<file path="config.mk">
export PLATFORM = asap7
export DESIGN_NAME = pipe_stage_reg
export DESIGN_NICKNAME = d
export VERILOG_FILES = /design/src/rtl/pipe_stage_reg.sv
export SDC_FILE = /design/constraint.sdc
export NUM_CORES = 1
export LEC_CHECK = 0
export BUFFER_PORTS_ARGS = -buffer_cell BUFx4_ASAP7_75t_R
export CAP_MARGIN = 30
export CORE_MARGIN = 1.2
export CORE_UTILIZATION = 53
export CORNER = BC
export CTS_BUF_LIST = BUFx2_ASAP7_75t_R BUFx4_ASAP7_75t_R BUFx8_ASAP7_75t_R
export DETAILED_ROUTE_END_ITERATION = 16
export GPL_TIMING_DRIVEN = 0
export PLACE_DENSITY = 0.8
export SYNTH_ARGS = -nofsm -noshare
export SYNTH_HDL_FRONTEND = slang
export SYNTH_SLANG_ARGS = --single-unit
</file>
<file path="constraint.sdc">
# times in ps, capacitances in fF
create_clock -name clk -period 370 [get_ports clk]
set_clock_uncertainty 10 [all_clocks]
set_input_delay 55.5 -clock clk [delete_from_list [all_inputs] [get_ports clk]]
set_output_delay 55.5 -clock clk [all_outputs]
set_load 5 [all_outputs]
</file>
<file path="src/rtl/pipe_stage_reg.sv">
// Handshaked pipeline stage register with a two-entry skid buffer, flush-driven
// bubble insertion and a saturating bubble counter. State updates on the falling edge.
module pipe_stage_reg #(
  parameter int DATA_W = 32,
  parameter int CTRL_W = 16,
  parameter int CNT_W  = 16
) (
  input  logic              clk,
  input  logic              rst,
  input  logic              in_valid,
  output logic              in_ready,
  input  logic [DATA_W-1:0] in_data,
  input  logic [CTRL_W-1:0] in_ctrl,
  output logic              out_valid,
  input  logic              out_ready,
  output logic [DATA_W-1:0] out_data,
  output logic [CTRL_W-1:0] out_ctrl,
  input  logic              flush,
  output logic [CNT_W-1:0]  bubble_count
);

  localparam logic [CNT_W-1:0] CNT_MAX = '1;

  logic              m_valid_q, m_valid_d;
  logic [DATA_W-1:0] m_data_q,  m_data_d;
  logic [CTRL_W-1:0] m_ctrl_q,  m_ctrl_d;
  logic              s_valid_q, s_valid_d;
  logic [DATA_W-1:0] s_data_q,  s_data_d;
  logic [CTRL_W-1:0] s_ctrl_q,  s_ctrl_d;
  logic              in_ready_q, in_ready_d;
  logic [CNT_W-1:0]  bubble_count_q, bubble_count_d;

  logic push;
  logic pop;

  assign push = in_valid & in_ready_q;
  assign pop  = m_valid_q & out_ready;

  always_comb begin
    m_valid_d      = m_valid_q;
    m_data_d       = m_data_q;
    m_ctrl_d       = m_ctrl_q;
    s_valid_d      = s_valid_q;
    s_data_d       = s_data_q;
    s_ctrl_d       = s_ctrl_q;
    bubble_count_d = bubble_count_q;

    // Flush wins over push and pop; payload data is left stale on purpose.
    if (flush) begin
      m_valid_d = 1'b0;
      s_valid_d = 1'b0;
      m_ctrl_d  = '0;
      s_ctrl_d  = '0;
    end else if (!m_valid_q) begin
      if (push) begin
        m_valid_d = 1'b1;
        m_data_d  = in_data;
        m_ctrl_d  = in_ctrl;
      end
    end else if (!s_valid_q) begin
      if (push && pop) begin
        m_data_d = in_data;
        m_ctrl_d = in_ctrl;
      end else if (pop) begin
        m_valid_d = 1'b0;
      end else if (push) begin
        s_valid_d = 1'b1;
        s_data_d  = in_data;
        s_ctrl_d  = in_ctrl;
      end
    end else if (pop) begin
      m_data_d  = s_data_q;
      m_ctrl_d  = s_ctrl_q;
      s_valid_d = 1'b0;
    end

    in_ready_d = !s_valid_d;

    if (!m_valid_q && (bubble_count_q != CNT_MAX)) begin
      bubble_count_d = bubble_count_q + CNT_W'(1);
    end
  end

  always_ff @(negedge clk or posedge rst) begin
    if (rst) begin
      m_valid_q      <= 1'b0;
      m_data_q       <= '0;
      m_ctrl_q       <= '0;
      s_valid_q      <= 1'b0;
      s_data_q       <= '0;
      s_ctrl_q       <= '0;
      in_ready_q     <= 1'b1;
      bubble_count_q <= '0;
    end else begin
      m_valid_q      <= m_valid_d;
      m_data_q       <= m_data_d;
      m_ctrl_q       <= m_ctrl_d;
      s_valid_q      <= s_valid_d;
      s_data_q       <= s_data_d;
      s_ctrl_q       <= s_ctrl_d;
      in_ready_q     <= in_ready_d;
      bubble_count_q <= bubble_count_d;
    end
  end

  // A bubble must never leak write enables downstream.
  assign out_valid    = m_valid_q;
  assign out_data     = m_data_q;
  assign out_ctrl     = m_ctrl_q & {CTRL_W{m_valid_q}};
  assign in_ready     = in_ready_q;
  assign bubble_count = bubble_count_q;

endmodule

</file>
==> reports/results.tsv <==
stage	metric	value	unit
floorplanning	standard-cell row count	47	
timing	setup repair after global routing missed its margin	yes	
timing	pin slew with the least headroom to its limit	62.16	ps
clock_tree	Inserted Clock Buffers	17	
drt	total detailed-routing wirelength	2.259	mm
outcome	violated checks	negative setup slack	
finish	diode count	0	
drt	DRC violation total after the first TritonRoute iteration	205	
outcome	outcome	finished with violations	
setup_path	worst endpoint required time	305	ps
clock_tree	TritonCTS clock tree	built	
timing	Setup TNS	-1683	ps
timing	Worst Slack Setup Final	-61.75	ps
floorplanning	floorplan die width	15.25	um
logic_synthesis	async set-or-reset flop fraction in the synthesized netlist	100.0	%
clock_tree	Sinks on Clock Net	115	
drt	Post-route DRC	0	
logic_synthesis	synthesized area per cell	0.1493	sq um
logic_synthesis	library cell with the largest summed area after synthesis	DFFASRHQNx1_ASAP7_75t_R	
finish	commonest non-fill, non-tap cells in the layout	INVx1_ASAP7_75t_R (147), DFFASRHQNx1_ASAP7_75t_R (115), TIEHIx1_ASAP7_75t_R (115)	
grt	largest net degree at the start of global routing	41	
job	number of maximum-capacitance violations	0	
drt	routed length per instance	1.952	um
logic_synthesis	main area contributors after synthesis	DFFASRHQNx1_ASAP7_75t_R (50%), OA21x2_ASAP7_75t_R (7.8%), NAND2x1_ASAP7_75t_R (6.6%)	
grt	remaining global-route overflow	0	
logic_synthesis	Synth Warn #	1	
clock_tree	maximum count of clock buffers along a single path	2	
clock_tree	Clock Tree Root	BUFx4_ASAP7_75t_R	
grt	most congested layer reported by global routing	M3	
setup_path	capturing element type of the critical path	primary output	
logic_synthesis	fraction of the yosys area taken by sequential cells	49.84	%
placement	cell area after placement	111.1	sq um
pwr	fraction of power spent switching nets	37.54	%
finish	final design utilization	81.55	%
grt	wire length of the first global-routing pass	3.594	mm
floorplanning	# IOs	119	
placement	number of port buffers	117	
floorplanning	die height	15.25	um
setup_path	Worst R2R Setup Slack	19	ps
grt	M2 Resource Use GR	23.97	%
timing	Final Hold Vio Count	0	
setup_path	CP arrival	366	ps
pwr	share of total power in combinational logic	36.9	%
setup_path	maximum fanout along the worst path	5	
setup_path	category of the worst setup path launch point	flip-flop	
finish	fraction of layout cells with a size suffix above 1	46.66	%
grt	gr usage total	12.10	%
pwr	share of power burned in the clock network	32.7	%
drt	Final ANT Viol Nets	0	
drt	total vias in the final route	7550	
finish	leading cell type in the layout, fill and taps excluded	INVx1_ASAP7_75t_R	
logic_synthesis	main combinational cell family by area after synthesis	simple AND/OR/NAND/NOR gates	
logic_synthesis	xor/xnor share of the synthesized area	2.017	%
worst_hold_path	classification of the worst-slack hold path	reg2reg	
grt	via count of the first global-routing pass	7613	
floorplanning	core outline area	162.4	sq um
floorplanning	die footprint	232.4	sq um
finish	area growth from synthesis to layout	51.43	%
pwr	internal power	1.219	mW
finish	area of all placed cells without fillers	132.4	sq um
placement	GPL Wtd Cong	0.5820	
drt	ratio of routed vias to standard cells	6.525	
timing	number of endpoints failing setup at the final stage	66	
logic_synthesis	area share of and/or/nand/nor cells after synthesis	26.50	%
logic_synthesis	post-synthesis sequential element count	115	
drt	1st-pass router iterations	4	
pwr	sequential fraction of design power	30.3	%
clock_tree	CTS H-Tree Depth	4	
timing	count of pins over their slew limit	0	
logic_synthesis	post-synthesis cell count	586	
placement	HPWL after detailed placement	1.427	mm
clock_tree	clock transition at the registers of the reported paths	7	ps
logic_synthesis	area of the mapped netlist	87.47	sq um
logic_synthesis	Unique masters post-synth	28	
timing	Max-Slew Margin vs Limit	80.57	%
clock_tree	number of buffers added to fix hold violations after cts	0	
logic_synthesis	post-synthesis compound-gate area fraction	14.05	%
pwr	Cell Pwr Density	14740	nW/um^2
pwr	leakage	78.17	nW
setup_path	category of the critical setup timing path	reg2out	
clock_tree	Clk Latency, worst-skew pair	67	ps
logic_synthesis	portion of synthesized cell area occupied by the leading cell type	49.84	%
floorplanning	starting utilization of the core area	53.86	%
grt	M4 Use GR	5.116	%
logic_synthesis	post-synthesis share of cell area spent on full adders, half adders and majority gates	0	%
pwr	net switching power	0.7330	mW
grt	M3 GRT Util	24.87	%
finish	post-layout net count	1103	
pwr	maximum vdd drop	4.733	mV
logic_synthesis	most instantiated flip-flop cell in the synthesis netlist	DFFASRHQNx1_ASAP7_75t_R	
## worst paths after layout
path,end,cells after the start,from
setup / recovery,out_ctrl[13],5,out_valid$_DFF_NP0_
hold / removal,m_ctrl_q[3]$_DFFE_NP0P_,1,m_ctrl_q[3]$_DFFE_NP0P_
setup reg to reg,bubble_count[2]$_DFFE_NP0P_,23,bubble_count[1]$_DFFE_NP0P_
hold reg to reg,m_ctrl_q[3]$_DFFE_NP0P_,1,m_ctrl_q[3]$_DFFE_NP0P_
max in group asynchronous,s_data_q[10]$_DFFE_NP0P_,4,rst
min in group asynchronous,out_data[28]$_DFFE_NP0P_,3,rst
## state kept, by name (all words and copies together), names as in the netlist
| register | count |
|---|---|
| bubble_count | 16 |
| s_data_q | 32 |
| out_valid | 1 |
| m_ctrl_q | 16 |
| in_ready | 1 |
| out_data | 32 |
| s_valid_q | 1 |
| s_ctrl_q | 16 |
## final cells by class
class,instances,area (sq um)
buffer,46,4.841
clock inverter,130,6.124
tie,115,5.030
clock buffer,17,2.901
multi-input combinational,364,39.70
timing repair buffer,218,24.52
tap,94,2.741
sequential,115,43.59
inverter,58,2.989
fill,700,29.96
## cells by family (layout without fill, tap and decap cells)
kind of cell / after synthesis / in the layout
buffers and inverters: 106 / 469
flip-flops: 115 / 115
XOR/XNOR: 11 / 11
other: 1 / 115
AO/OA/AOI/OAI: 106 / 106
AND/OR/NAND/NOR: 247 / 247
## Yosys cell counts (8+ instances only)
| cell | n |
|---|---|
| INVx1_ASAP7_75t_R | 59 |
| OA21x2_ASAP7_75t_R | 67 |
| BUFx3_ASAP7_75t_R | 9 |
| OR3x1_ASAP7_75t_R | 19 |
| AND2x2_ASAP7_75t_R | 32 |
| AOI211x1_ASAP7_75t_R | 16 |
| NOR2x1_ASAP7_75t_R | 55 |
| OR5x1_ASAP7_75t_R | 34 |
| BUFx2_ASAP7_75t_R | 31 |
| DFFASRHQNx1_ASAP7_75t_R | 115 |
| AND4x1_ASAP7_75t_R | 20 |
| NAND2x1_ASAP7_75t_R | 66 |
| OA211x2_ASAP7_75t_R | 16 |
| XNOR2x2_ASAP7_75t_R | 11 |
| AND3x1_ASAP7_75t_R | 8 |
## metal layers
layer | wire, um | share of wire (%)
M2 | 695 | 31
M6 | 0 | 0
M3 | 1160 | 51
M5 | 105 | 4.6
M4 | 298 | 13
M7 | 0 | 0
## critical path, cell delays in order, from the launching register on
cell and delay (ps):
DFFASRHQNx1_ASAP7_75t_R 41, BUFx6f_ASAP7_75t_R 17, BUFx12f_ASAP7_75t_R 14, BUFx12f_ASAP7_75t_R 15, NOR2x2_ASAP7_75t_R 8, BUFx6f_ASAP7_75t_R 15
## what timing repair did
item | 4_1_cts | 5_1_grt
endpoints found under the setup margin | 66 | 67
cloned | 3 | 0
resized for setup | 151 | 22
pin swaps | 1 | 1
setup buffers | 78 | 24
## power groups by stage
stage	sequential [mW]	clock, mW	combinational [mW]
finish	0.592	0.639	0.721
global route	0.596	0.682	0.747
CTS	0.587	0.633	0.694
detailed placement	0.598	0.0935	0.488
global placement	0.597	0.0935	0.478
floorplan	0.591	0.0935	0.355
## through the flow
step / setup slack [ps] / cells / hold slack, ps / total power, mW
floorplan: -14.39 / 700 / 32.51 / 1.040
global placement: -40.11 / 911 / 35.24 / 1.168
detailed placement: -42.82 / 914 / 34.46 / 1.180
CTS: -61.06 / 1140 / 35.48 / 1.914
global route: -66.05 / 1157 / 37.79 / 2.025
finish: -61.75 / 1157 / 35.59 / 1.952
Note: power is estimated with default switching activity, not from simulation.
